==> config.mk <==
export PLATFORM = asap7
export DESIGN_NAME = sign_classifier_debounce
export DESIGN_NICKNAME = d
export VERILOG_FILES = /design/src/rtl/sign_classifier_debounce.sv
export SDC_FILE = /design/constraint.sdc
export NUM_CORES = 1
export LEC_CHECK = 0
export ABC_AREA = 1
export BUFFER_PORTS_ARGS = -buffer_cell BUFx2_ASAP7_75t_R
export CORE_MARGIN = 2
export CORE_UTILIZATION = 49
export CORNER = TC
export DETAILED_ROUTE_END_ITERATION = 10
export HOLD_SLACK_MARGIN = 12.0
export PLACE_DENSITY = 0.77
export SLEW_MARGIN = 20
export SYNTH_ARGS = -nofsm -noshare
export SYNTH_HDL_FRONTEND = slang
export SYNTH_SLANG_ARGS = --single-unit
==> constraint.sdc <==
# times in ps, capacitances in fF
create_clock -name clk -period 310 [get_ports clk]
set_input_delay 0 -clock clk [delete_from_list [all_inputs] [get_ports clk]]
set_output_delay 0 -clock clk [all_outputs]
set_load 10 [all_outputs]
==> src/rtl/sign_classifier_debounce.sv <==
// rtl/sign_classifier_debounce.sv - debounced positive/negative/zero classifier with change pulse and transition counter
module sign_classifier_debounce #(
  parameter int WIDTH = 16,
  parameter int HOLD  = 3,
  parameter int CNT_W = 8
) (
  input  logic             clk,
  input  logic             rst_n,
  input  logic             in_valid,
  input  logic [WIDTH-1:0] in,
  input  logic             clear,
  output logic             positive_flag,
  output logic             negative_flag,
  output logic             zero_flag,
  output logic             change_pulse,
  output logic [CNT_W-1:0] trans_count
);

  // Run counter must hold values 0..HOLD inclusive.
  localparam int RUN_W = (HOLD < 1) ? 1 : $clog2(HOLD + 1);
  localparam logic [RUN_W-1:0] HOLD_V = RUN_W'(HOLD);

  typedef enum logic [1:0] {
    CLS_ZERO = 2'd0,
    CLS_POS  = 2'd1,
    CLS_NEG  = 2'd2
  } cls_e;

  cls_e             state_q, state_d;
  cls_e             cand_q, cand_d;
  cls_e             raw_cls;
  logic [RUN_W-1:0] run_q, run_d, run_next;
  logic             commit;
  logic             pos_q, pos_d;
  logic             neg_q, neg_d;
  logic             zero_q, zero_d;
  logic             change_q, change_d;
  logic [CNT_W-1:0] cnt_q, cnt_d;

  // Raw class of the current sample; the sign bit decides once zero is excluded.
  always_comb begin
    raw_cls = CLS_POS;
    if (in == '0) begin
      raw_cls = CLS_ZERO;
    end else if (in[WIDTH-1]) begin
      raw_cls = CLS_NEG;
    end
  end

  // Next-state: track a candidate run and commit once HOLD agreeing valid samples are seen.
  always_comb begin
    state_d  = state_q;
    cand_d   = cand_q;
    run_d    = run_q;
    run_next = run_q;
    commit   = 1'b0;
    if (in_valid) begin
      if (raw_cls == state_q) begin
        run_next = '0;
      end else if (raw_cls == cand_q) begin
        run_next = run_q + 1'b1;
      end else begin
        cand_d   = raw_cls;
        run_next = {{(RUN_W-1){1'b0}}, 1'b1};
      end
      run_d = run_next;
      if ((raw_cls != state_q) && (run_next == HOLD_V)) begin
        commit  = 1'b1;
        state_d = raw_cls;
        run_d   = '0;
      end
    end
    pos_d    = (state_d == CLS_POS);
    neg_d    = (state_d == CLS_NEG);
    zero_d   = (state_d == CLS_ZERO);
    change_d = commit;
    // clear takes priority over a simultaneous commit; otherwise saturate at all-ones.
    cnt_d    = cnt_q;
    if (clear) begin
      cnt_d = '0;
    end else if (commit && (cnt_q != {CNT_W{1'b1}})) begin
      cnt_d = cnt_q + 1'b1;
    end
  end

  // Committed class, run tracking and registered outputs; reset forces ZERO asynchronously.
  always_ff @(posedge clk or negedge rst_n) begin
    if (!rst_n) begin
      state_q  <= CLS_ZERO;
      cand_q   <= CLS_ZERO;
      run_q    <= '0;
      pos_q    <= 1'b0;
      neg_q    <= 1'b0;
      zero_q   <= 1'b1;
      change_q <= 1'b0;
      cnt_q    <= '0;
    end else begin
      state_q  <= state_d;
      cand_q   <= cand_d;
      run_q    <= run_d;
      pos_q    <= pos_d;
      neg_q    <= neg_d;
      zero_q   <= zero_d;
      change_q <= change_d;
      cnt_q    <= cnt_d;
    end
  end

  assign positive_flag = pos_q;
  assign negative_flag = neg_q;
  assign zero_flag     = zero_q;
  assign change_pulse  = change_q;
  assign trans_count   = cnt_q;

endmodule

==> asap7_excerpts/config.mk <==
# From asap7/config.mk (excerpt)
# The design's config.mk overrides what is set with ?=.
export DONT_USE_CELLS          = *x1p*_ASAP7* *xp*_ASAP7*
export DONT_USE_CELLS          += SDF* ICG*
export IO_PLACER_H             ?= M4
export IO_PLACER_V             ?= M5
export PLACE_DENSITY ?= 0.60
export MIN_ROUTING_LAYER       ?= M2
export MIN_CLK_ROUTING_LAYER   ?= M4
export MAX_ROUTING_LAYER       ?= M7
==> asap7_excerpts/tech.lef <==
# From asap7/lef/asap7_tech_1x_201209.lef (excerpt)
LAYER M1
  TYPE ROUTING ;
  DIRECTION VERTICAL ;
  PITCH 0.036 ;
  WIDTH 0.018 ;
END M1
LAYER M2
  TYPE ROUTING ;
  DIRECTION HORIZONTAL ;
  WIDTH 0.018 ;
  PITCH 0.045 0.036 ;
END M2
LAYER M3
  TYPE ROUTING ;
  DIRECTION VERTICAL ;
  PITCH 0.036 ;
  WIDTH 0.018 ;
END M3
LAYER M4
  TYPE ROUTING ;
  DIRECTION HORIZONTAL ;
  PITCH 0.048 ;
  WIDTH 0.024 ;
END M4
LAYER M5
  TYPE ROUTING ;
  DIRECTION VERTICAL ;
  PITCH 0.048 ;
  WIDTH 0.024 ;
END M5
LAYER M6
  TYPE ROUTING ;
  DIRECTION HORIZONTAL ;
  PITCH 0.064 ;
  WIDTH 0.032 ;
END M6
LAYER M7
  TYPE ROUTING ;
  DIRECTION VERTICAL ;
  PITCH 0.064 ;
  WIDTH 0.032 ;
  TYPE ROUTING ;
  DIRECTION VERTICAL ;
END M7
# From asap7/lef/asap7sc7p5t_28_R_1x_220121a.lef (excerpt)
SITE asap7sc7p5t
  CLASS CORE ;
  SIZE 0.054 BY 0.270 ;
END asap7sc7p5t
==> asap7_excerpts/setRC.tcl <==
# From asap7/setRC.tcl (excerpt)
# Resistance in kohm and capacitance in fF, per um of wire. Final timing uses extracted values instead.
set_layer_rc -layer M2 -resistance 4.62311E-02 -capacitance 1.84542E-01
set_layer_rc -layer M3 -resistance 3.63251E-02 -capacitance 1.53955E-01
set_layer_rc -layer M4 -resistance 2.03083E-02 -capacitance 1.89434E-01
set_layer_rc -layer M5 -resistance 1.93005E-02 -capacitance 1.71593E-01
set_layer_rc -layer M6 -resistance 1.18619E-02 -capacitance 1.76146E-01
set_layer_rc -layer M7 -resistance 1.25311E-02 -capacitance 1.47030E-01
set_wire_rc -signal -resistance 3.23151E-02 -capacitance 1.73323E-01
set_wire_rc -clock -resistance 5.13971E-02 -capacitance 1.44549E-01
==> asap7_excerpts/cells.lib <==
/* Parts of the Liberty data used for synthesis and timing (excerpt, values as in the source). It
   holds, for a selection of cell families, the type with the most instances after synthesis (run
   1). It also covers part of the worst setup path after synthesis (run 1). Some of that path's arcs
   have their delay table, with only the index points near the path's slews and loads. Further
   tables are examples, with their first few index points only. Units and nominal conditions, the
   same in each file, are given once. Everything else is left out. */
/* asap7/lib/NLDM/asap7sc7p5t_INVBUF_RVT_TT_nldm_220122.lib.gz */
library (asap7sc7p5t_INVBUF_RVT_TT_nldm_211120) {
  delay_model : table_lookup;
  capacitive_load_unit (1,ff);
  leakage_power_unit : "1pW";
  time_unit : "1ps";
  voltage_unit : "1V";
  input_threshold_pct_fall : 50;
  input_threshold_pct_rise : 50;
  nom_temperature : 25;
  nom_voltage : 0.7;
  output_threshold_pct_fall : 50;
  output_threshold_pct_rise : 50;
  slew_lower_threshold_pct_fall : 10;
  slew_lower_threshold_pct_rise : 10;
  slew_upper_threshold_pct_fall : 90;
  slew_upper_threshold_pct_rise : 90;
  operating_conditions (PVT_0P7V_25C) {
    process : 1;
    temperature : 25;
    voltage : 0.7;
  }
  lu_table_template (delay_template_7x7_x1) {
    variable_1 : input_net_transition;
    variable_2 : total_output_net_capacitance;
  }
  cell (INVx1_ASAP7_75t_R) {
    area : 0.04374;
    leakage_power () {
      value : 51.1588;
    }
    pin (Y) {
      direction : output;
      function : "!A";
      timing () {
        related_pin : "A";
        timing_sense : negative_unate;
        timing_type : combinational;
        cell_fall (delay_template_7x7_x1) {
          index_1 ("10, 20, 40, 80");
          index_2 ("1.44, 2.88, 5.76");
          values ( \
            "10.1596, 14.8368, 24.1492", \
            "13.3743, 18.4017, 27.697", \
            "17.8226, 24.5832, 35.049", \
            "23.7179, 33.1966, 47.1425" \
          );
        }
      }
    }
    pin (A) {
      direction : input;
      capacitance : 0.619928;
    }
  }
}
/* asap7/lib/NLDM/asap7sc7p5t_OA_RVT_TT_nldm_211120.lib.gz */
library (asap7sc7p5t_OA_RVT_TT_nldm_211120) {
  lu_table_template (delay_template_7x7_x1) {
    variable_1 : input_net_transition;
    variable_2 : total_output_net_capacitance;
  }
  cell (OAI21x1_ASAP7_75t_R) {
    area : 0.11664;
    pin (Y) {
      direction : output;
      function : "(!A1 * !A2) + (!B)";
      timing () {
        related_pin : "A1";
        timing_sense : negative_unate;
        timing_type : combinational;
        cell_rise (delay_template_7x7_x1) {
          index_1 ("20, 40");
          index_2 ("2.88, 5.76");
          values ( \
            "23.7343, 34.8714", \
            "30.292, 41.7025" \
          );
        }
      }
    }
    pin (A1) {
      direction : input;
      capacitance : 1.1124;
    }
    pin (A2) {
      direction : input;
      capacitance : 0.952497;
    }
    pin (B) {
      direction : input;
      capacitance : 1.25069;
    }
  }
}
/* asap7/lib/NLDM/asap7sc7p5t_SEQ_RVT_TT_nldm_220123.lib */
library (asap7sc7p5t_SEQ_RVT_TT_nldm_220123) {
  lu_table_template (delay_template_7x7) {
    variable_1 : input_net_transition;
    variable_2 : total_output_net_capacitance;
  }
  power_lut_template (passive_power_template_7x1) {
    variable_1 : input_transition_time;
  }
  cell (DFFASRHQNx1_ASAP7_75t_R) {
    area : 0.37908;
    leakage_power () {
      value : 288.555;
    }
    pin (QN) {
      direction : output;
      function : "IQN";
      timing () {
        related_pin : "CLK";
        timing_sense : non_unate;
        timing_type : rising_edge;
        cell_rise (delay_template_7x7) {
          index_1 ("5, 10");
          index_2 ("2.88, 5.76");
          values ( \
            "65.0016, 79.1087", \
            "66.7304, 80.8384" \
          );
        }
      }
    }
    pin (CLK) {
      direction : input;
      capacitance : 0.462899;
      internal_power () {
        when : "(!D * !RESETN * !SETN * !QN)";
        rise_power (passive_power_template_7x1) {
          index_1 ("5, 10");
          values ( \
            "0.267014, 0.264108" \
          );
        }
      }
    }
    pin (D) {
      direction : input;
      capacitance : 0.561679;
    }
    pin (RESETN) {
      direction : input;
      capacitance : 0.73979;
    }
    pin (SETN) {
      direction : input;
      capacitance : 1.07945;
    }
    ff (IQN,IQNN) {
      clear : "!SETN";
      clocked_on : "CLK";
      next_state : "!D";
      preset : "!RESETN";
    }
  }
}
/* asap7/lib/NLDM/asap7sc7p5t_SIMPLE_RVT_TT_nldm_211120.lib.gz */
library (asap7sc7p5t_SIMPLE_RVT_TT_nldm_211120) {
  lu_table_template (delay_template_7x7_x1) {
    variable_1 : input_net_transition;
    variable_2 : total_output_net_capacitance;
  }
  power_lut_template (power_template_7x7_x1) {
    variable_1 : input_transition_time;
    variable_2 : total_output_net_capacitance;
  }
  cell (NAND2x1_ASAP7_75t_R) {
    area : 0.08748;
    pin (Y) {
      direction : output;
      function : "(!A) + (!B)";
      timing () {
        related_pin : "B";
        timing_sense : negative_unate;
        timing_type : combinational;
        cell_rise (delay_template_7x7_x1) {
          index_1 ("10, 20, 40, 80");
          index_2 ("0.72, 1.44, 2.88");
          values ( \
            "10.162, 13.1686, 19.0423", \
            "13.3084, 16.7799, 22.6515", \
            "17.7759, 22.5123, 29.8862", \
            "24.1527, 30.6965, 40.686" \
          );
        }
      }
    }
    pin (A) {
      direction : input;
      capacitance : 0.990183;
    }
    pin (B) {
      direction : input;
      capacitance : 0.990331;
    }
  }
  cell (NOR2x1_ASAP7_75t_R) {
    area : 0.08748;
    leakage_power () {
      value : 82.0628;
    }
    pin (Y) {
      direction : output;
      function : "(!A * !B)";
      timing () {
        related_pin : "B";
        timing_sense : negative_unate;
        timing_type : combinational;
        cell_rise (delay_template_7x7_x1) {
          index_1 ("20, 40");
          index_2 ("0.72, 1.44");
          values ( \
            "12.2779, 15.8252", \
            "15.6756, 20.4139" \
          );
        }
      }
      internal_power () {
        related_pin : "B";
        rise_power (power_template_7x7_x1) {
          index_1 ("5, 10, 20");
          index_2 ("0.72, 1.44");
          values ( \
            "0.228081, 0.232551", \
            "0.22085, 0.227728", \
            "0.215885, 0.21955" \
          );
        }
      }
    }
    pin (A) {
      direction : input;
      capacitance : 1.00136;
    }
    pin (B) {
      direction : input;
      capacitance : 1.01718;
    }
  }
  cell (OR3x1_ASAP7_75t_R) {
    area : 0.08748;
    pin (Y) {
      direction : output;
      function : "(A) + (B) + (C)";
      timing () {
        related_pin : "A";
        timing_sense : positive_unate;
        timing_type : combinational;
        cell_rise (delay_template_7x7_x1) {
          index_1 ("10, 20, 40, 80");
          index_2 ("2.88, 5.76");
          values ( \
            "23.8598, 35.2833", \
            "26.7486, 38.197", \
            "30.6284, 42.1631", \
            "35.622, 47.1563" \
          );
        }
      }
    }
    pin (A) {
      direction : input;
      capacitance : 0.591509;
    }
    pin (B) {
      direction : input;
      capacitance : 0.553062;
    }
    pin (C) {
      direction : input;
      capacitance : 0.553348;
    }
  }
}
The excerpt's cells in the synthesized netlist (run 1)
{ "synth_cell_usage": {"columns": ["cell_type", "n", "area_um2"], "rows": [
  ["NOR2x1", 26, 2.274],
  ["DFFASRHQNx1", 18, 6.823],
  ["INVx1", 17, 0.744],
  ["NAND2x1", 14, 1.225],
  ["OAI21x1", 9, 1.050],
  ["OR3x1", 1, 0.087],
  ["types not in the excerpt (20)", 41, 5.161],
  ["all cells", 126, 17.365]
]} }

Worst setup path after synthesis (run 1), arc by arc
Ideal clock, no wire load.
{ "synth_path_start": {"kind": "flip-flop to flip-flop", "launch_clock_arrival_ps": 0.0} }
{ "synth_path_arcs": {"columns": ["cell_type", "pins", "edges", "input_slew_ps", "output_load_fF", "cell_delay_ps"], "rows": [
  ["DFFASRHQNx1", "CLK to QN", "rise to rise", 0.0, 4.89, 73.1],
  ["INVx3", "A to Y", "rise to fall", 56.0, 11.50, 32.1],
  ["NAND2x1", "A to Y", "fall to rise", 37.4, 1.61, 25.2],
  ["NOR2x1", "B to Y", "rise to fall", 27.1, 2.53, 20.8],
  ["NAND2x1", "B to Y", "fall to rise", 25.7, 2.38, 22.6],
  ["OR3x1", "A to Y", "rise to rise", 35.2, 2.96, 30.0],
  ["NOR2x1", "B to Y", "rise to fall", 29.2, 1.56, 17.5],
  ["NAND2x1", "B to Y", "fall to rise", 24.2, 1.83, 19.7],
  ["INVx1", "A to Y", "rise to fall", 38.4, 2.19, 20.9],
  ["OAI21x1", "A1 to Y", "fall to rise", 23.4, 5.02, 33.2],
  ["NOR2x1", "B to Y", "rise to fall", 51.4, 1.01, 18.6],
  ["NOR2x1", "B to Y", "fall to rise", 30.2, 0.56, 13.1]
]} }
{ "synth_capture": {"arrival_ps": 326.7, "required_time_ps": 285.7, "slack_ps": -41.0} }

==> results of run 1 <==
[worst paths after layout]
check | startpoint | to | slack, ps | cells after the start
max in group asynchronous | rst_n | zero_flag | 242 | 5
worst min-delay path | in_valid | run_q[0] | 13 | 5
worst max-delay path | trans_count[1] | trans_count[6] | 9 | 11
worst max register to register | trans_count[1] | trans_count[6] | 9 | 11
worst min register to register | trans_count[6] | trans_count[6] | 69 | 1
min in group asynchronous | rst_n | trans_count[4] | 18 | 5
[timing repair]
item                                   in CTS  in global routing
pin swaps                                   1                  5
gates resized for setup                     0                  4
endpoints found under the hold margin      27                  1
hold buffers                                9                  1
setup buffers                               1                  5
setup endpoints to repair                   1                  6
[Yosys cell counts]
cell type / instances / area (um^2)
TIEHIx1: 1 / 0.0437
NAND3x1: 1 / 0.160
NAND3x2: 1 / 0.292
XNOR2x2: 2 / 0.321
AND4x1: 1 / 0.102
AND3x1: 2 / 0.175
NOR2x1: 26 / 2.27
NAND2x2: 3 / 0.437
AND2x2: 1 / 0.0875
INVx3: 2 / 0.146
BUFx6f: 1 / 0.146
INVx2: 2 / 0.117
NOR2x2: 3 / 0.437
OR3x1: 1 / 0.0875
OAI21x1: 9 / 1.05
XNOR2x1: 1 / 0.175
DFFASRHQNx1: 18 / 6.82
INVx1: 17 / 0.744
AO21x1: 6 / 0.525
INVx4: 1 / 0.0875
AND2x4: 2 / 0.292
AOI21x1: 5 / 0.583
AO22x1: 2 / 0.262
XOR2x2: 3 / 0.481
NOR3x2: 1 / 0.292
NAND2x1: 14 / 1.22
[final cells by class]
class | instances | area [um^2] | share of cell area (%)
Inverter | 22 | 1.11 | 4.69
Sequential cell | 18 | 6.82 | 28.9
Clock buffer | 3 | 0.219 | 0.925
Tie cell | 18 | 0.787 | 3.33
Tap cell | 42 | 1.22 | 5.18
Multi-Input combinational cell | 84 | 9.56 | 40.4
Timing Repair Buffer | 51 | 3.92 | 16.6
[tightest hold or removal path, delay by kind of cell]
family          cells  cell delay (ps)
buf+inv             4               54
compound gates      1               20
[cell usage in the layout, fill, tap and decap left out]
| cell type | netlist | layout |
|---|---|---|
| NAND2x2 | 3 | 5 |
| BUFx2 | 0 | 44 |
| AO22x1 | 2 | 2 |
| AND3x1 | 2 | 2 |
| OAI21x1 | 9 | 9 |
| XNOR2x1 | 1 | 1 |
| TIEHIx1 | 1 | 18 |
| NAND2x1 | 14 | 12 |
| BUFx3 | 0 | 9 |
| XNOR2x2 | 2 | 2 |
| INVx4 | 1 | 1 |
| INVx2 | 2 | 3 |
| DFFASRHQNx1 | 18 | 18 |
| AND2x4 | 2 | 2 |
| AND4x1 | 1 | 1 |
| INVx3 | 2 | 2 |
| AND2x2 | 1 | 1 |
| NOR2x1 | 26 | 25 |
| NOR2x2 | 3 | 4 |
| OR3x1 | 1 | 1 |
| NOR3x2 | 1 | 1 |
| AO21x1 | 6 | 6 |
| INVx1 | 17 | 16 |
| XOR2x2 | 3 | 3 |
| AOI21x1 | 5 | 5 |
| NAND3x2 | 1 | 2 |
| BUFx6f | 1 | 1 |
[layer usage]
metal  part of all wire [%]  track usage (%)  up-vias
M1                        -                -      504
M2                       35             7.55      649
M3                       47             7.51       57
M4                       12             2.66       16
M5                      6.1             1.92        0
M6                        0                0        0
M7                        0                0        -
[state kept, by name, indices dropped and copies added (netlist names)]
| name | cells |
|---|---|
| trans_count | 8 |
| cand_q | 2 |
| positive_flag | 1 |
| negative_flag | 1 |
| zero_flag | 1 |
| state_q | 2 |
| change_pulse | 1 |
| run_q | 2 |
[stage by stage]
step	hold slack (ps)	power [mW]	util [%]	setup TNS, ps	setup WS, ps
floorplan	-26.7	0.242	-	-216	-34.6
global placement	12.8	0.267	65.5	0	6.48
detailed placement	13.5	0.269	65.5	0	1.67
CTS	12.4	0.301	68.4	0	1.65
global route	13.6	0.317	70.9	-1.34	-0.905
finish	12.9	0.305	70.9	0	8.82
[where the power goes]
part	internal, mW	switching, mW	leakage [nW]	total [mW]
clock	0.0101	0.0204	0.205	0.0306
combinational	0.0608	0.114	13.3	0.175
sequential	0.0850	0.0145	2.91	0.0995
total	0.156	0.149	16.5	0.305
[logic make-up (layout without fill, tap and decap cells)]
| family | Yosys count | count (layout) | synth area share [%] |
|---|---|---|---|
| buffers and inverters | 23 | 76 | 7.14 |
| xor gates and xnor gates | 6 | 6 | 5.63 |
| and+or+nand+nor | 56 | 56 | 33.8 |
| other | 1 | 18 | 0.252 |
| DFF | 18 | 18 | 39.3 |
| AOI/OAI and AO/OA | 22 | 22 | 13.9 |
==> results.sh, run 1 <==
export IMPL_clock_root_buffer="BUFx2"
export IMPL_critical_path_slowest_cell="DFFASRHQNx1"
export IMPL_synth_seq_area_share_pct=39.3
export IMPL_slew_violations=0
export IMPL_die_height_um=9.95
export IMPL_clkSinkCount=18
export IMPL_final_area_um2=23.6
export IMPL_drt_pass1_iterations=2
export IMPL_power_leakage_nw=16.5
export IMPL_power_ir_vdd_worst_uv=7640
export IMPL_synth_warning_count=1
export IMPL_m4_length_um=37
export IMPL_fmaxAchievable_mhz=3320
export IMPL_path_max_fanout=5
export IMPL_post_route_cells_drive_above_1_share_pct=40.8
export IMPL_worstPathBufferInverterCount=3
export IMPL_final_cells=238
export IMPL_dp_cells=219
export IMPL_finalCritPeriodShare_pct=97.2
export IMPL_wl_per_cell_um=1.32
export IMPL_worstSetupEndpointType="register"
export IMPL_wirelength_m2_um=109
export IMPL_post_synth_num_cell_types=26
export IMPL_die_area_um2=99.1
export IMPL_timing_critical_path_cells="INVx2 > NAND2x2 > NOR2x2 > NAND2x1 > OR3x1 > NOR2x1 > NAND2x2 > INVx2 > OAI21x1 > BUFx3 > OAI21x1"
export IMPL_cts_root_to_sink_buffers=2
export IMPL_antenna_cells_inserted=0
export IMPL_drtAntennaViolNets=0
export IMPL_syn_cell_area_um2=17.4
export IMPL_detailedRoute_firstIterationViolations=5
export IMPL_status="finished, final reports clean"
export IMPL_critPathArrivalTime_ps=328
export IMPL_hold_violations=0
export IMPL_yosys_register_bits=18
export IMPL_nFillCells=186
export IMPL_setup_violations_final=0
export IMPL_htreeDepth=1
export IMPL_hold_path_class="in -> reg"
export IMPL_clk_insertion_delay_late_ps=45
export IMPL_worst_ep_required_time_ps=337
export IMPL_die_w_um=9.95
export IMPL_min_period_ps=301
export IMPL_cts_clk_slew_worst_paths_ps=29
export IMPL_grt_pass1_wl_um=517
export IMPL_vias_in_the_first_global_route=1195
export IMPL_synth_cells=126
export IMPL_detail_route_vias_per_cell=5.15
export IMPL_globalRoute_totalOverflow=0
export IMPL_skew_ps=4.67
export IMPL_pin_count=32
export IMPL_coreArea_um2=33.4
export IMPL_wl_m3_um=147
export IMPL_syn_to_final_growth_pct=36.2
export IMPL_max_slew_worst_pin_slew_ps=99.1
export IMPL_cts_made_buffers=3
export IMPL_timing_worst_setup_path_type="reg -> reg"
export IMPL_postPlaceCellArea_um2=21.9
export IMPL_buffer_ports_inserted=31
export IMPL_route_final_wire_length_um=313
export IMPL_power_density_cell_area_nw_per_um2=12900
export IMPL_rows=21
export IMPL_critical_path_max_stage_delay_ps=69
export IMPL_starting_density_of_the_core_pct=52.0
export IMPL_path_delay_family="simple AND/OR/NAND/NOR gates"
export IMPL_drc_errors=0
export IMPL_pin_count_of_the_biggest_net_entering_global_routing=19
export IMPL_cts_tree="built"
export IMPL_slew_limit_headroom_pct=69.0
export IMPL_synth_area_per_cell_um2=0.138
export IMPL_gr_usage_all_layers_pct=3.98
export IMPL_post_dp_hpwl_um=259
export IMPL_critical_path_startpoint_type="register"
export IMPL_max_cap_violations=0
export IMPL_routabilityCongestion=0.502
export IMPL_final_nets=218
export IMPL_dr_total_vias=1226
Power figures use the tool's default switching activity.
==> run 2: changes to the inputs <==
--- a/config.mk
+++ b/config.mk
@@ -8,7 +8,7 @@
 export ABC_AREA = 1
 export BUFFER_PORTS_ARGS = -buffer_cell BUFx2_ASAP7_75t_R
 export CORE_MARGIN = 2
-export CORE_UTILIZATION = 49
+export CORE_UTILIZATION = 51
 export CORNER = TC
 export DETAILED_ROUTE_END_ITERATION = 10
 export HOLD_SLACK_MARGIN = 12.0
==> constraint.sdc (replaced) <==
# times in ps, capacitances in fF
create_clock -name clk -period 280 [get_ports clk]
set_input_delay 0 -clock clk [delete_from_list [all_inputs] [get_ports clk]]
set_output_delay 0 -clock clk [all_outputs]
set_load 10 [all_outputs]
==> run 2 against run 1 <==
Effect of this change:
- the run now ends with negative setup slack unresolved
- final area rose by 2.1%
- critical path depth unchanged
- via count grew 5.0%
- fmax rose by 2.9%
- largest power group unchanged
- clock skew decreased by 0.89 ps
- global-route usage is 0.52 points higher
- routed wire length grew 8.0%
- final cell count up 3.8%
- sequential power grew 11%
- setup slack got worse by 22 ps
==> results.sh, run 2 (synthesized netlist as in run 1, its figures left out) <==
export IMPL_violations="negative setup slack"
export IMPL_slew_violations=0
export IMPL_power_leakage_nw=17.6
export IMPL_power_density_cell_area_nw_per_um2=14400
export IMPL_vias_in_the_first_global_route=1286
export IMPL_wl_per_cell_um=1.37
export IMPL_worst_r2r_startpoint="trans_count[1]"
export IMPL_crit_top_cell="NOR2x1"
export IMPL_hold_violations=0
export IMPL_die_height_um=9.84
export IMPL_hold_path_class="in -> reg"
export IMPL_grt_setup_unrepaired="yes"
export IMPL_path_max_fanout=5
export IMPL_die_w_um=9.84
export IMPL_drt_pass1_iterations=2
export IMPL_cts_root_to_sink_buffers=2
export IMPL_cts_clk_slew_worst_paths_ps=30
export IMPL_hold_path_cell_count=5
export IMPL_slew_limit_headroom_pct=67.9
export IMPL_r2r_end="trans_count[3]"
export IMPL_final_critical_path_setup_slack_ps=-12.7
export IMPL_worstSetupEndpointType="register"
export IMPL_max_slew_worst_pin_slew_ps=103
export IMPL_gr_usage_all_layers_pct=4.51
export IMPL_globalRoute_totalOverflow=0
export IMPL_pin_count=32
export IMPL_detailedRoute_firstIterationViolations=12
export IMPL_rows=21
export IMPL_hold_path_endpoint="trans_count[7]"
export IMPL_setup_violations_final=7
export IMPL_min_period_ps=293
export IMPL_post_route_cells_drive_above_1_share_pct=41.5
export IMPL_cts_made_buffers=3
export IMPL_dr_total_vias=1287
export IMPL_finalCritPeriodShare_pct=105
export IMPL_clock_root_buffer="BUFx2"
export IMPL_syn_to_final_growth_pct=39.0
export IMPL_timing_critical_path_cells="INVx2 > NAND2x2 > NOR2x1 > NAND2x1 > OR3x1 > NOR2x1 > NAND2x1 > INVx1 > OAI21x1 > NOR2x1 > NOR2x1"
export IMPL_timing_worst_setup_path_type="reg -> reg"
export IMPL_power_ir_vdd_worst_uv=8160
export IMPL_worst_ep_required_time_ps=310
export IMPL_drc_errors=0
export IMPL_final_nets=227
export IMPL_critical_path_startpoint_type="register"
export IMPL_clk_insertion_delay_late_ps=45
export IMPL_grt_pass1_wl_um=572
export IMPL_die_area_um2=96.7
export IMPL_drtAntennaViolNets=0
export IMPL_critical_path_slowest_cell="DFFASRHQNx1"
export IMPL_htreeDepth=1
export IMPL_pin_count_of_the_biggest_net_entering_global_routing=19
export IMPL_routabilityCongestion=0.506
export IMPL_clkSinkCount=18
export IMPL_final_core_util_pct=73.7
export IMPL_critical_path_max_stage_delay_ps=69
export IMPL_starting_density_of_the_core_pct=53.0
export IMPL_coreArea_um2=32.8
export IMPL_skew_ps=3.78
export IMPL_rr_worst_depth=11
export IMPL_buffer_ports_inserted=31
export IMPL_cts_repair_resize_count=0
export IMPL_mostFrequentLayoutCell="BUFx2"
export IMPL_most_common_layout_cells="BUFx2 (46), NOR2x1 (26), DFFASRHQNx1 (18), TIEHIx1 (18), INVx1 (17)"
export IMPL_final_setup_tns_ps=-57.4
export IMPL_cts_tree="built"
export IMPL_fmaxAchievable_mhz=3420
export IMPL_reg2reg_setup_slack_ps=-13
export IMPL_post_dp_hpwl_um=280
export IMPL_hold_path_startpoint="clear"
export IMPL_critPathArrivalTime_ps=323
export IMPL_antenna_cells_inserted=0
export IMPL_flip_flop_count_of_the_largest_register_after_layout=8
export IMPL_route_final_wire_length_um=338
export IMPL_status="finished, violations left"
export IMPL_max_cap_violations=0
export IMPL_detail_route_vias_per_cell=5.21
run 2: cell count changes in the layout (fill, tap and decap cells not counted):
cell | before | now
NOR2x2 | 4 | 3
NAND2x1 | 12 | 13
BUFx2 | 44 | 46
NAND2x2 | 5 | 4
BUFx3 | 9 | 16
NAND3x2 | 2 | 1
INVx2 | 3 | 2
NAND3x1 | 0 | 1
INVx1 | 16 | 17
NOR2x1 | 25 | 26
run 2: cell type report:
| cell class | count | area (um^2) |
|---|---|---|
| multi-input combinational | 84 | 9.32 |
| fill | 185 | 8.62 |
| sequential | 18 | 6.82 |
| timing repair buffer | 60 | 4.68 |
| tap | 42 | 1.22 |
| inverter | 22 | 1.09 |
| tie | 18 | 0.787 |
| clock buffer | 3 | 0.219 |
run 2: worst max-delay path: cells and delay by family (launching register included):
kind,cells,cell delay [ps]
AOI/OAI and AO/OA,1,33
buffers and inverters,2,31
and+or+nand+nor,8,144
DFF,1,69
run 2: where the power goes:
group	internal, mW	total, mW	switching (mW)
Sequential	0.0941	0.110	0.0159
Combinational	0.0769	0.205	0.128
Clock	0.0112	0.0335	0.0222
run 2: per-layer routing:
layer / GRT usage (%) / wire length, um / part of all wire, % / up-vias
M1: - / - / - / 524
M2: 8.64 / 121 / 36 / 669
M3: 8.87 / 154 / 46 / 76
M4: 2.39 / 42 / 12 / 18
M5: 2.22 / 20 / 5.9 / 0
M6: 0 / 0 / 0 / 0
M7: 0 / 0 / 0 / -
run 2: how the worst max path moves through the flow:
stage | start | endpoint | cells after the start
after floorplan | trans_count[0] | trans_count[2] | 11
after CTS | trans_count[1] | trans_count[1] | 11
after global routing | trans_count[1] | trans_count[3] | 11
after global placement | trans_count[1] | trans_count[3] | 11
final | trans_count[1] | trans_count[3] | 11
after detailed placement | trans_count[0] | trans_count[1] | 11
run 2: stage by stage:
| step | hold slack, ps | setup slack, ps | cells | power, mW | instance area (um^2) |
|---|---|---|---|---|---|
| final | 13.2 | -12.7 | 247 | 0.349 | 24.1 |
| after global routing | 12.3 | -24.9 | 247 | 0.362 | 24.1 |
| after CTS | 12.2 | -13.2 | 243 | 0.346 | 23.8 |
| after detailed placement | 14.1 | -17.9 | 227 | 0.309 | 22.6 |
| after global placement | 13.6 | -10.2 | 227 | 0.307 | 22.6 |
| after floorplan | -26.7 | -64.6 | 143 | 0.268 | 18.2 |
run 2: repair_timing:
action,4_1_cts,5_1_grt
hold buffers,11,1
hold endpoints to repair,25,1
endpoints found under the setup margin,7,9
setup buffers,2,3
pin swaps,3,6
